==> src/rtl/read_ctrl_stream.sv <==
// Read-side frame streamer: walks the line buffer with rd_char_incr/rd_newline, captures RAM bytes
// after a fixed read latency and emits each frame as a backpressured 8-bit AXI-Stream.
module read_ctrl_stream #(
  parameter int RD_LAT     = 1,
  parameter int FIFO_DEPTH = 4,
  parameter int LINE_BYTES = 512
) (
  input  logic        clk,
  input  logic        rst,
  input  logic        line_ready,
  input  logic        tlast_flag,
  input  logic [15:0] body_length,
  input  logic [7:0]  rd_data,
  output logic        rd_char_incr,
  output logic        rd_newline,
  output logic [7:0]  m_axis_tdata,
  output logic        m_axis_tvalid,
  output logic        m_axis_tlast,
  input  logic        m_axis_tready,
  output logic        frame_err
);

  localparam int LB_W  = $clog2(LINE_BYTES) + 1;
  localparam int CNT_W = $clog2(FIFO_DEPTH + 1);
  localparam int AW    = $clog2(FIFO_DEPTH);
  localparam int IF_W  = $clog2(RD_LAT + 1);
  localparam int OCC_W = ((CNT_W > IF_W) ? CNT_W : IF_W) + 1;

  localparam logic [2:0] S_IDLE      = 3'd0;
  localparam logic [2:0] S_STREAM    = 3'd1;
  localparam logic [2:0] S_LINE_WAIT = 3'd2;
  localparam logic [2:0] S_DRAIN     = 3'd3;
  localparam logic [2:0] S_DROP      = 3'd4;

  logic [2:0]        state;
  logic [15:0]       rem_issue;
  logic [LB_W-1:0]   lb;

  // Read pipe: one valid/last bit per cycle of RAM latency
  logic [RD_LAT-1:0] pipe_vld;
  logic [RD_LAT-1:0] pipe_last;
  logic [IF_W-1:0]   inflight;

  logic [8:0]        mem [FIFO_DEPTH];
  logic [AW-1:0]     wr_ptr;
  logic [AW-1:0]     rd_ptr;
  logic [CNT_W-1:0]  fifo_cnt;

  logic [OCC_W-1:0]  occ;
  logic              issue;
  logic              last_issue;
  logic              drained;
  logic              push;
  logic              pop;

  // NOTE: every signal assigned in always_comb gets a default first, so no latch is inferred.
  always_comb begin
    inflight = '0;
    for (int i = 0; i < RD_LAT; i++) inflight = inflight + IF_W'(pipe_vld[i]);
  end

  // Bytes already in the FIFO plus bytes still in the RAM pipe must fit, or a capture would be lost.
  assign occ        = OCC_W'(fifo_cnt) + OCC_W'(inflight);
  assign issue      = (state == S_STREAM) && line_ready && (rem_issue != 16'd0) &&
                      (lb < LB_W'(LINE_BYTES)) && (occ < OCC_W'(FIFO_DEPTH));
  assign last_issue = issue && (rem_issue == 16'd1);
  assign drained    = (inflight == '0);

  assign rd_char_incr = issue;
  assign rd_newline   = (((state == S_LINE_WAIT) || (state == S_DRAIN)) && drained) ||
                        (state == S_DROP);
  assign frame_err    = ((state == S_DRAIN) && drained && !tlast_flag) || (state == S_DROP);

  assign push          = pipe_vld[RD_LAT-1];
  assign m_axis_tvalid = (fifo_cnt != '0);
  assign pop           = m_axis_tvalid && m_axis_tready;
  // Storage is not reset, so the head entry is masked until it holds a valid byte.
  assign {m_axis_tlast, m_axis_tdata} = m_axis_tvalid ? mem[rd_ptr] : 9'd0;

  // NOTE: sequential state uses non-blocking assignments only, so every flop sees pre-edge values.
  always_ff @(posedge clk or negedge rst) begin
    if (!rst) begin
      state     <= S_IDLE;
      rem_issue <= '0;
      lb        <= '0;
    end else begin
      case (state)
        S_IDLE: begin
          if (line_ready) begin
            rem_issue <= body_length;
            lb        <= '0;
            state     <= (body_length == 16'd0) ? S_DROP : S_STREAM;
          end
        end
        S_STREAM: begin
          if (issue) begin
            rem_issue <= rem_issue - 16'd1;
            lb        <= lb + LB_W'(1);
            if (last_issue)                         state <= S_DRAIN;
            else if (lb == LB_W'(LINE_BYTES - 1))   state <= S_LINE_WAIT;
          end
        end
        S_LINE_WAIT: begin
          // Never release a line while reads from it are still in flight.
          if (drained) begin
            lb    <= '0;
            state <= S_STREAM;
          end
        end
        S_DRAIN: begin
          if (drained) state <= S_IDLE;
        end
        S_DROP:  state <= S_IDLE;
        default: state <= S_IDLE;
      endcase
    end
  end

  always_ff @(posedge clk or negedge rst) begin
    if (!rst) begin
      pipe_vld  <= '0;
      pipe_last <= '0;
    end else begin
      pipe_vld[0]  <= issue;
      pipe_last[0] <= last_issue;
      for (int i = 1; i < RD_LAT; i++) begin
        pipe_vld[i]  <= pipe_vld[i-1];
        pipe_last[i] <= pipe_last[i-1];
      end
    end
  end

  // NOTE: the data array has no reset; only pointers and count need one, which keeps it RAM-mappable.
  always_ff @(posedge clk) begin
    if (push) mem[wr_ptr] <= {pipe_last[RD_LAT-1], rd_data};
  end

  always_ff @(posedge clk or negedge rst) begin
    if (!rst) begin
      wr_ptr   <= '0;
      rd_ptr   <= '0;
      fifo_cnt <= '0;
    end else begin
      if (push) wr_ptr <= (wr_ptr == AW'(FIFO_DEPTH - 1)) ? '0 : wr_ptr + AW'(1);
      if (pop)  rd_ptr <= (rd_ptr == AW'(FIFO_DEPTH - 1)) ? '0 : rd_ptr + AW'(1);
      case ({push, pop})
        2'b10:   fifo_cnt <= fifo_cnt + CNT_W'(1);
        2'b01:   fifo_cnt <= fifo_cnt - CNT_W'(1);
        default: fifo_cnt <= fifo_cnt;
      endcase
    end
  end

endmodule

==> config.mk <==
export PLATFORM = ihp-sg13g2
export DESIGN_NAME = read_ctrl_stream
export DESIGN_NICKNAME = d
export VERILOG_FILES = /design/src/rtl/read_ctrl_stream.sv
export SDC_FILE = /design/constraint.sdc
export NUM_CORES = 1
export LEC_CHECK = 0
export BUFFER_PORTS_ARGS = -buffer_cell sg13g2_buf_2
export CAP_MARGIN = 20
export CORE_MARGIN = 20
export CORE_UTILIZATION = 60
export CTS_BUF_LIST = sg13g2_buf_8
export DETAILED_ROUTE_END_ITERATION = 12
export PLACE_DENSITY = 0.83
export SLEW_MARGIN = 30
export SYNTH_ARGS = -nofsm -noshare
export SYNTH_HDL_FRONTEND = slang
export SYNTH_SLANG_ARGS = --single-unit
==> constraint.sdc <==
create_clock -name clk -period 1.6 [get_ports clk]
set_input_delay 0.16 -clock clk [delete_from_list [all_inputs] [get_ports clk]]
set_output_delay 0.16 -clock clk [all_outputs]
set_load 0.05 [all_outputs]
Word level (Yosys, flattened, before mapping)
Memory sizes are Yosys's and may differ from the RTL's.
Index checks and enable logic that the tools add are counted.
W data, S select, Z words.
{ "op_classes": {"add_sub_neg": 7, "n_lt_le_gt_ge": 2, "n_eq_ne": 15, "muxes": 21, "bitwise_logic": 1, "n_reduce_logical": 23} }
{ "ops": {"columns": ["cell", "n"], "rows": [
  ["$mux W16", 2],
  ["$pmux W16 S2", 1],
  ["$mux W10", 3],
  ["$pmux W10 S3", 1],
  ["$mux W3", 7],
  ["$eq A16 B1 Y1 const B", 1],
  ["$logic_not A16 Y1", 1],
  ["$reduce_bool A16 Y1", 1],
  ["$sub A16 B1 Y16 const B", 1],
  ["$pmux W3 S4", 1],
  ["$add A10 B1 Y10 const B", 1],
  ["$eq A10 B9 Y1 const B", 1],
  ["$lt A10 B10 Y1 const B", 1],
  ["$logic_and A1 B1 Y1", 9],
  ["$mux W9", 1],
  ["$ne A2 B2 Y1 const B", 4],
  ["$eq A2 B2 Y1 const B", 3],
  ["$eq A3 B2 Y1 const B", 2],
  ["$pmux W3 S2", 1],
  ["$reduce_bool A3 Y1", 2],
  ["$reduce_and A5 Y1", 1],
  ["$add A2 B1 Y2 const B", 2],
  ["$add A3 B1 Y4", 1],
  ["$lt A4 B3 Y1 const B", 1],
  ["15 further kinds", 20]
]} }
{ "word_totals": {"reg_bits": 38, "ramBits": 36, "inputBits": 29, "out_inout_bits": 13, "wordCells": 78, "mem_count": 1} }
{ "mem_list": {"columns": ["memory", "depth", "width", "rd", "rd_ports_with_merged_regs", "write_ports", "line", "source"], "rows": [
  ["mem", 4, 9, 1, 0, 1, "44", "logic [8:0] mem [FIFO_DEPTH];"]
]} }

Longest topological paths before layout
Gate-level depths: netlist (run 1).
{ "logic_depth": {"ltp_word": 9, "mapped_depth": 9, "mapped_depth_nobuf": 5} }

Least setup slack after synthesis (run 1)
No wires, ideal clock.
{ "synth_path": {"path_type": "register -> register", "from": "register state[2]", "to": "register rem_issue[15]", "setup_ns": 0.149, "arrival_ns": 1.168, "required_ns": 1.451, "slack_ns": 0.282, "stages_incl_launch_ff": 8, "path_buffers": 3, "period_less_slack_ns": 1.318, "path_cell_list": "dfrbpq_1 -> buf_4 -> nor2b_1 -> nand2_1 -> buf_8 -> buf_1 -> nor2_1 -> a221oi_1"} }
{ "synth_via": {"elab_chain_len": 7, "elab_cells_between_ends": 11, "classes_between": "eq/ne: 3; mux: 1; reduce/logical: 7"} }
{ "synth_lines": {"columns": ["item", "line", "source"], "rows": [
  ["start, declared", "35", "logic [2:0] state;"],
  ["start signal, assigned", "92", "state <= (body_length == 16'd0) ? S_DROP : S_STREAM;"],
  ["$eq A3 B1 Y1", "64", "assign issue = (state == S_STREAM) && line_ready && (rem_issue != 16'd0) &&"],
  ["$logic_and A1 B1 Y1 (3 in series)", "64", null],
  ["$logic_and A1 B1 Y1", "65", "(lb < LB_W'(LINE_BYTES)) && (occ < OCC_W'(FIFO_DEPTH));"],
  ["via rd_char_incr", "14", "output logic rd_char_incr,"],
  ["$ne A2 B2 Y1 (no source line)", null, null],
  ["$reduce_and A3 Y1 (no source line)", null, null],
  ["end signal, assigned", "90", "rem_issue <= body_length;"],
  ["end signal, assigned", "97", "rem_issue <= rem_issue - 16'd1;"],
  ["end, declared", "36", "logic [15:0] rem_issue;"]
]} }
The timed path passes the listed nets, and every way through them passes these cells.
A chain may end at the register's enable or synchronous reset.

Worst setup path in the final report (run 1)
{ "layout_path": {"from": "register rem_issue[8]", "to": "output port rd_char_incr"} }
{ "layout_via": {"elab_chain_len": 4} }
{ "layout_lines": {"columns": ["item", "line"], "rows": [
  ["$reduce_bool A16 Y1", "64"],
  ["$logic_and A1 B1 Y1 (2 in series)", "64"],
  ["$logic_and A1 B1 Y1", "65"],
  ["end, declared", "14"]
]} }
Every way passes these cells.

==> results of run 1 <==
==> layer usage <==
layer / track usage [%] / vias up / routed length (um)
Metal1: - / 1711 / -
Metal2: 20.63 / 1523 / 7238
Metal3: 11.31 / 83 / 5337
Metal4: 0.4558 / 2 / 498
Metal5: 0 / - / 11
==> metrics by stage <==
| stage | utilization, % | area (um^2) | setup slack (ns) |
|---|---|---|---|
| floorplan | - | 7675 | 0.2825 |
| global placement | 68.06 | 7987 | 0.2335 |
| detailed placement | 68.06 | 7987 | 0.1848 |
| CTS | 71.75 | 8421 | 0.007771 |
| global route | 72.12 | 8464 | -0.0002220 |
| finish | 72.12 | 8464 | 0.07896 |
==> sequential cells by signal, indices dropped and copies added, names as in the netlist <==
signal	count
rd_ptr	2
pipe_vld	1
wr_ptr	2
pipe_last	1
state	3
fifo_cnt	3
mem	36
rem_issue	16
lb	10
==> layout make-up <==
type / instances / area (um^2) / area share [%]
Clock buffer: 17 / 401.0 / 4.737
Inverter: 31 / 168.7 / 1.994
Sequential cell: 74 / 3625 / 42.83
Clock inverter: 6 / 32.66 / 0.3859
Multi-Input combinational cell: 271 / 3266 / 38.59
Timing Repair Buffer: 84 / 709.4 / 8.382
Tie cell: 36 / 261.3 / 3.087
==> kinds of logic after synthesis <==
family                 Yosys count  synth area share, %
flip-flops                      74                48.85
AND/OR/NAND/NOR                153                20.03
XOR/XNOR                         6                1.174
AO/OA/AOI/OAI                   65                8.868
buffers and inverters           62                7.067
multiplexers                    47                13.91
other                            1              0.09781
==> worst min-delay path: cells and delay by family <==
family | cells | cell delay [ns]
AND/OR/NAND/NOR | 1 | 0.06
AO/OA/AOI/OAI | 1 | 0.04
buffers and inverters | 1 | 0.06
==> layout by cell type (no fill, tap or decap), types with 4 or more instances in the layout <==
cell type,instances
nor4_1,11
mux4_1,9
a221oi_1,5
nand3_1,35
buf_8,18
buf_1,40
buf_2,42
tiehi,36
inv_1,37
a22oi_1,16
mux2_1,38
or2_1,4
and3_1,6
dfrbpq_1,74
nor3_1,7
nand2_1,20
nor2_1,17
nand2b_1,5
xnor2_1,4
a21oi_1,7
nand4_1,12
o21ai_1,34
nor2b_1,16
==> power by group through the flow <==
stage          clock (W)  sequential (W)  combinational [W]
5_1_grt          0.00137         0.00243          0.0000837
3_5_place_dp           0         0.00245          0.0000740
6_report         0.00128         0.00242          0.0000760
4_1_cts          0.00130         0.00242          0.0000744
2_1_floorplan          0         0.00244          0.0000231
3_3_place_gp           0         0.00244          0.0000724
==> worst paths after layout <==
| kind | start | end | depth (start not counted) |
|---|---|---|---|
| hold / removal | body_length[8] | rem_issue[8] | 3 |
| setup / recovery | rem_issue[8] | rd_char_incr | 6 |
| min in group asynchronous | rst | rem_issue[14] | 1 |
| setup reg to reg | rem_issue[8] | rem_issue[0] | 7 |
| hold reg to reg | wr_ptr[0] | wr_ptr[0] | 1 |
| max in group asynchronous | rst | rem_issue[7] | 2 |
==> what timing repair did <==
| item | in CTS | in global routing |
|---|---|---|
| setup endpoints to repair | 0 | 1 |
| resized for setup | 0 | 2 |
| setup buffers | 0 | 5 |
==> key figures, run 1 <==
Detailed routing
  • Vias/cell: 6.395
  • Wire length per cell: 25.21 um
  • DRT Pass-1 Iters: 4
  • Drt total wl: 13.09 mm
  • DRC: 0
  • Vias: 3,319
  • Final ANT Viol Nets: 0
  • Initial DRC count: 270

Timing
  • Endpoints failing hold: 0
  • Max Transition Viols Final: 0
  • Final Setup Violations: 0
  • Max_slew headroom: 87.03%
  • Final Skew: 0.005596 ns
  • Worst-Margin Slew: 0.3253 ns
  • Setup_tns: 0 ns
  • Max-fanout violation count: 1
  • F_max: 657.4 MHz
  • Hold WS: 0.1399 ns
  • Final Cycle Share: 95.07%
  • Min Tclk post-route: 1.521 ns

Synth
  • Post-synth top area share: 48.85%
  • Leading area contributor after synthesis: dfrbpq_1
  • Area contributors post-synth: dfrbpq_1, mux2_1, mux4_1
  • Cells after Synth: 408
  • Syn avg cell area: 18.19 um^2
  • Flops & latches, synth: 74
  • Sequential-to-total area share from yosys stat: 48.85%
  • Most instantiated cells after synthesis: dfrbpq_1, mux2_1, nand3_1
  • YS warnings: 1
  • Netlist cell types: 37
  • Post-synth top flop: dfrbpq_1
  • Top-count cell post-synth: dfrbpq_1
  • Netlist Area Pre-Place: 7421 um^2

Cells and area
  • ANT cells: 0
  • Number of fill cells in the layout: 512
  • Layout area overhead: 14.06%
  • Share of cells above drive strength 1: 13.68%
  • Finished Layout Cells: 519
  • Nets: 544

Die
  • Tap Cells: 0
  • Row cnt: 28
  • IO Count: 42
  • Core area: 11,740 um^2
  • Die Span X: 151.2 um
  • Die Height: 151.2 um
  • Total Die Area: 22,860 um^2
  • Effective utilization at floorplan: 63.23%

Power and ir drop
  • Reg power frac: 64.1%
  • Combinational share of power: 2.0%
  • Max IR drop VDD: 4.052 mV
  • Clock share of power: 33.9%
  • Leak: 261.1 nW
  • Sw power: 0.0005524 W
  • P_int: 0.003232 W
  • PwrDens: 447.1 nW/um^2
  • Switching Share: 14.60%
  • Total power draw: 0.003784 W

Global routing
  • Initial antenna violation count: 0
  • Gr usage total: 7.797%
  • GRT Residual Overflow: 0
  • First-pass GRT wire length: 20.64 mm
  • Vias in the first global route: 3,307
  • Pin count of the biggest net entering global routing: 17

Placement
  • DPL Wire Length: 9.907 mm
  • Port bufs: 41
  • Placed Cells: 491
  • Placer Congestion: 0.5090

Clock network
  • Cts hold-fix bufs: 0
  • # H-tree levels: 4
  • Inserted Clock Buffers: 17
  • Clk buf depth: 2
  • Clock root cell: buf_8
  • Clock transition at path regs: 0.03 ns
  • Worst-Skew Late Latency: 0.23 ns
  • CTS tree: built
  • Clk sink count: 74

Critical path
  • Crit. End Element: output port
  • Critical Path Fanout Max: 5
  • Slowest stage cell, crit path: and4_2
  • CP bufs+invs: 2
  • Critical Path AT: 1.36 ns
  • Cell family with the largest share of critical-path delay: simple AND/OR/NAND/NOR gates
  • Crit path cell chain: nor4_2 > and4_2 > a21o_2 > buf_2 > nor2_1 > buf_4
  • Req. time, crit path: 1.44 ns
  • Worst R2R Setup Slack: 0.16 ns
  • Slowest cell delay on critical path: 0.25 ns
  • CP Class: reg2out
  • Worst Setup Start Kind: register

Worst hold path
  • Hold/Removal Path Class: in2reg

Run status
  • Status: finished with violations
  • Failing checks: fanout limit

Flow run
  • Max-Cap Viols: 0
(Power assumes the default switching activity.)
==> run 2: changes to the inputs <==
==> constraint.sdc (replaced) <==
create_clock -name clk -period 1.44 [get_ports clk]
set_input_delay 0.144 -clock clk [delete_from_list [all_inputs] [get_ports clk]]
set_output_delay 0.144 -clock clk [all_outputs]
set_load 0.02 [all_outputs]
==> run 2 against run 1 <==
Net effect: the run still ends with fanout limit unresolved; clock-buffer cell count stayed put; sequential share of layout area is 0.61 points lower; global-route usage is 0.30 points higher; non-clock buffer count is 17 higher; critical endpoint unchanged.
==> key figures, run 2 (synthesized netlist as in run 1, its figures left out) <==
Run status
  • Status: finished with violations
  • Failing checks: fanout limit

Detailed routing
  • Vias/cell: 6.424
  • Initial DRC count: 231
  • Wire length per cell: 25.13 um
  • Final ANT Viol Nets: 0
  • Vias: 3,443
  • DRC: 0
  • DRT Pass-1 Iters: 4
  • Drt total wl: 13.47 mm

Cells and area
  • Finished Layout Cells: 536
  • Area of the multi-input gates: 3271 um^2
  • Layout area overhead: 15.82%
  • Reg area: 3629 um^2
  • Most common cell after layout, fill and taps aside: dfrbpq_1
  • Share of cells above drive strength 1: 14.55%
  • Number of fill cells in the layout: 503
  • Largest regs: mem (36), rem_issue (16), lb (10)
  • Nets: 561
  • Top reg by flops: mem
  • Max reg flops: 36
  • ANT cells: 0
  • Final Cell Area: 8595 um^2
  • Commonest cells after routing, fill and taps aside: dfrbpq_1, buf_1, buf_2
  • Post-layout util: 73.24%

Die
  • Row cnt: 28
  • Total Die Area: 22,860 um^2
  • IO Count: 42
  • Core area: 11,740 um^2
  • Effective utilization at floorplan: 63.23%
  • Die Span X: 151.2 um
  • Die Height: 151.2 um
  • Tap Cells: 0

Global routing
  • Metal4 Track Usage GR: 0.1189%
  • GRT Residual Overflow: 0
  • GR Util Metal3: 11.34%
  • Busiest grt layer: Metal2
  • First-pass GRT wire length: 21.28 mm
  • Gr usage total: 8.093%
  • Vias in the first global route: 3,376
  • Pin count of the biggest net entering global routing: 17
  • Metal2 usage in global routing: 22.29%
  • Initial antenna violation count: 0

Clock network
  • Clock transition at path regs: 0.03 ns
  • Inserted Clock Buffers: 17
  • Clk sink count: 74
  • Worst-Skew Late Latency: 0.23 ns
  • Clock root cell: buf_8
  • CTS tree: built
  • Clk buf depth: 2
  • # H-tree levels: 4

Critical path
  • Critical Path Fanout Max: 7
  • Crit. End Element: output port
  • CP Class: reg2out
  • Critical Path AT: 1.22 ns
  • Worst Setup Start Kind: register
  • Req. time, crit path: 1.30 ns

Timing
  • F_max: 732.5 MHz
  • Min Tclk post-route: 1.365 ns
  • Final Setup Violations: 0
  • Max-fanout violation count: 1
  • Max Transition Viols Final: 0
  • Endpoints failing hold: 0
  • Final Cycle Share: 94.80%
  • Max_slew headroom: 86.14%
  • Setup_tns: 0 ns
  • Hold WS: 0.1142 ns
  • Final Skew: 0.003852 ns
  • Worst-Margin Slew: 0.3475 ns

Worst hold path
  • Hold/Removal Path Class: in2reg

Power and ir drop
  • Max IR drop VDD: 7.479 mV
  • Leak: 254.4 nW
  • PwrDens: 490.6 nW/um^2

Placement
  • Placement Cell Area: 8099 um^2
  • Placer Congestion: 0.5076
  • DPL Wire Length: 10.17 mm
  • Placed Cells: 507
  • Port bufs: 41

Flow run
  • Max-Cap Viols: 0
run 2: path summary, 6_finish.rpt:
| kind | startpoint | to | slack, ns | cells past startpoint |
|---|---|---|---|---|
| setup / recovery | rem_issue[4] | rd_char_incr | 0.07 | 6 |
| hold / removal | body_length[8] | rem_issue[8] | 0.11 | 3 |
| setup reg to reg | lb[9] | rem_issue[1] | 0.09 | 7 |
| hold reg to reg | mem[3][8] | mem[3][8] | 0.32 | 1 |
| max in group asynchronous | rst | rem_issue[4] | 0.96 | 2 |
| min in group asynchronous | rst | rem_issue[13] | 0.16 | 1 |
run 2: critical path, stage by stage, from the launching register on:
cell and delay (ns):
dfrbpq_1 0.21, nor3_2 0.16, and4_2 0.20, a21o_1 0.13, buf_4 0.12, nor2_2 0.05, buf_2 0.11
run 2: timing repair:
item                       4_1_cts  5_1_grt
pin swaps                        3        5
gates resized for setup          1        5
setup endpoints to repair        1        8
setup buffers                    2        4
hold buffers                     0        0
run 2: through the flow:
step | total power (W) | setup WS [ns]
after global routing | 0.004325 | -0.004453
after global placement | 0.002797 | 0.1447
final | 0.004217 | 0.07485
after CTS | 0.004239 | 0.0006455
after detailed placement | 0.002801 | 0.07500
after floorplan | 0.002740 | 0.2564
run 2: where the power goes:
group	switching [W]	internal [W]
sequential	0.00000768	0.00269
clock	0.000566	0.000870
combinational	0.0000510	0.0000346
total	0.000625	0.00359
run 2: layout make-up:
cell class / count / area share (%)
Sequential cell: 74 / 42.22
Multi-Input combinational cell: 271 / 38.06
Timing Repair Buffer: 101 / 9.669
Clock buffer: 17 / 4.665
Tie cell: 36 / 3.040
Inverter: 31 / 1.963
Clock inverter: 6 / 0.3800
run 2: per-layer routing:
layer / routed length [um] / share of wire, %
Metal2: 7423 / 55
Metal3: 5355 / 40
Metal4: 693 / 5.1
Metal5: 0 / 0
==> run 3: changes to the inputs <==
--- a/config.mk
+++ b/config.mk
@@ -11,7 +11,7 @@
 export CORE_UTILIZATION = 60
 export CTS_BUF_LIST = sg13g2_buf_8
 export DETAILED_ROUTE_END_ITERATION = 12
-export PLACE_DENSITY = 0.83
+export PLACE_DENSITY = 0.81
 export SLEW_MARGIN = 30
 export SYNTH_ARGS = -nofsm -noshare
 export SYNTH_HDL_FRONTEND = slang
==> run 3 against run 2 <==
Net effect: routed wire length increased by 1.1%; core utilization shrank 0.15 points; non-clock buffer count fell by 6; critical path depth down 1; the run still ends with fanout limit unresolved; largest power group unchanged.
==> key figures, run 3 (synthesized netlist as in run 1, its figures left out) <==
Clock network
  • Inserted Clock Buffers: 17
  • Clk buf depth: 2
  • Cts hold-fix bufs: 0
  • Clock root cell: buf_8
  • Clk sink count: 74
  • CTS tree: built
  • # H-tree levels: 4
  • Clock transition at path regs: 0.03 ns
  • Worst-Skew Late Latency: 0.23 ns

Cells and area
  • Commonest cells after routing, fill and taps aside: dfrbpq_1, buf_2, buf_1
  • Nets: 555
  • Top reg by flops: mem
  • Area of the multi-input gates: 3273 um^2
  • Max reg flops: 36
  • Largest regs: mem (36), rem_issue (16), lb (10)
  • Most common cell after layout, fill and taps aside: dfrbpq_1
  • Share of cells above drive strength 1: 14.91%
  • Final Cell Area: 8577 um^2
  • Post-layout util: 73.08%
  • Layout area overhead: 15.57%
  • ANT cells: 0
  • Number of fill cells in the layout: 498
  • Reg area: 3625 um^2

Global routing
  • First-pass GRT wire length: 21.35 mm
  • Initial antenna violation count: 0
  • GRT Residual Overflow: 0
  • Gr usage total: 8.076%
  • Pin count of the biggest net entering global routing: 17
  • Vias in the first global route: 3,332

Timing
  • Min Tclk post-route: 1.383 ns
  • Final Cycle Share: 96.03%
  • Setup ws final: 0.05723 ns
  • Max_slew headroom: 87.63%
  • Final Skew: 0.005954 ns
  • Final Setup Violations: 0
  • Max-fanout violation count: 1
  • Endpoints failing hold: 0
  • Setup_tns: 0 ns
  • Max Transition Viols Final: 0
  • Hold WS: 0.1097 ns
  • F_max: 723.2 MHz
  • Worst-Margin Slew: 0.3102 ns

Placement
  • Pre-CTS worst setup slack: 0.05801 ns
  • Port bufs: 41
  • DPL Wire Length: 10.30 mm
  • Placement Cell Area: 8092 um^2
  • Placer Congestion: 0.5119

Critical path
  • Req. time, crit path: 1.30 ns
  • Critical Path Fanout Max: 8
  • CP Class: reg2out
  • Worst R2R Setup Slack: 0.06 ns
  • Crit. End Element: output port
  • Critical Path AT: 1.24 ns
  • Worst Setup Start Kind: register

Die
  • Die Height: 151.2 um
  • Effective utilization at floorplan: 63.23%
  • Core area: 11,740 um^2
  • IO Count: 42
  • Tap Cells: 0
  • Die Span X: 151.2 um
  • Row cnt: 28
  • Total Die Area: 22,860 um^2

Detailed routing
  • Initial DRC count: 309
  • Vias: 3,441
  • DRC: 0
  • Wire length per cell: 25.69 um
  • Drt total wl: 13.62 mm
  • Vias/cell: 6.492
  • Final ANT Viol Nets: 0
  • DRT Pass-1 Iters: 4

Run status
  • Failing checks: fanout limit
  • Status: finished with violations

Power and ir drop
  • Switching Share: 14.58%
  • P_int: 0.003592 W
  • PwrDens: 490.3 nW/um^2
  • Max IR drop VDD: 4.545 mV
  • Reg power frac: 64.1%
  • Clock share of power: 33.9%
  • Leak: 255.3 nW
  • Combinational share of power: 2.0%
  • Sw power: 0.0006133 W

Flow run
  • Max-Cap Viols: 0

Worst hold path
  • Hold/Removal Path Class: in2reg
==> run 3: cell type report <==
cell class	count	share of cell area, %
clock buffers	17	4.675
clock inverters	6	0.3808
inverters	31	1.967
multi-input cells	271	38.16
flip-flops and latches	74	42.27
tie cells	36	3.046
repair buffers	95	9.499
==> run 3: what timing repair did <==
| action | CTS | global route |
|---|---|---|
| pin swaps | 1 | 2 |
| gates resized for setup | 2 | 3 |
| setup buffers | 1 | 4 |
| endpoints found under the setup margin | 1 | 8 |
==> run 3: critical path: stages, from the launching register on <==
cell and delay (ns):
dfrbpq_1 0.22, nor4_2 0.18, and4_2 0.25, a21o_2 0.18, nor2_2 0.08, buf_2 0.11
==> run 3: stage by stage <==
| step | cells | total power, W |
|---|---|---|
| floorplan | 443 | 0.002740 |
| global placement | 502 | 0.002797 |
| detailed placement | 502 | 0.002800 |
| CTS | 526 | 0.004225 |
| global route | 530 | 0.004312 |
| finish | 530 | 0.004205 |
==> run 3: path summary, 6_finish.rpt <==
kind / startpoint / end / cells after the start
hold / removal: body_length[13] / rem_issue[13] / 3
hold reg to reg: mem[2][5] / mem[2][5] / 1
max in group asynchronous: rst / rem_issue[4] / 3
setup reg to reg: rem_issue[10] / state[1] / 6
min in group asynchronous: rst / lb[6] / 1
setup / recovery: rem_issue[10] / rd_char_incr / 5
==> run 3: metal layers <==
layer / wire length (um) / vias up / GRT usage, %
Metal5: 0 / - / 0
Metal4: 756 / 0 / 0.1585
Metal3: 5350 / 156 / 10.96
Metal2: 7511 / 1547 / 22.67
Metal1: - / 1738 / -
==> run 3: power by group through the flow <==
stage               Combinational (W)  Clock, W  Sequential, W
global route                0.0000945   0.00152        0.00269
finish                      0.0000860   0.00142        0.00269
floorplan                   0.0000257         0        0.00271
global placement            0.0000806         0        0.00272
detailed placement          0.0000827         0        0.00272
CTS                         0.0000836   0.00145        0.00269
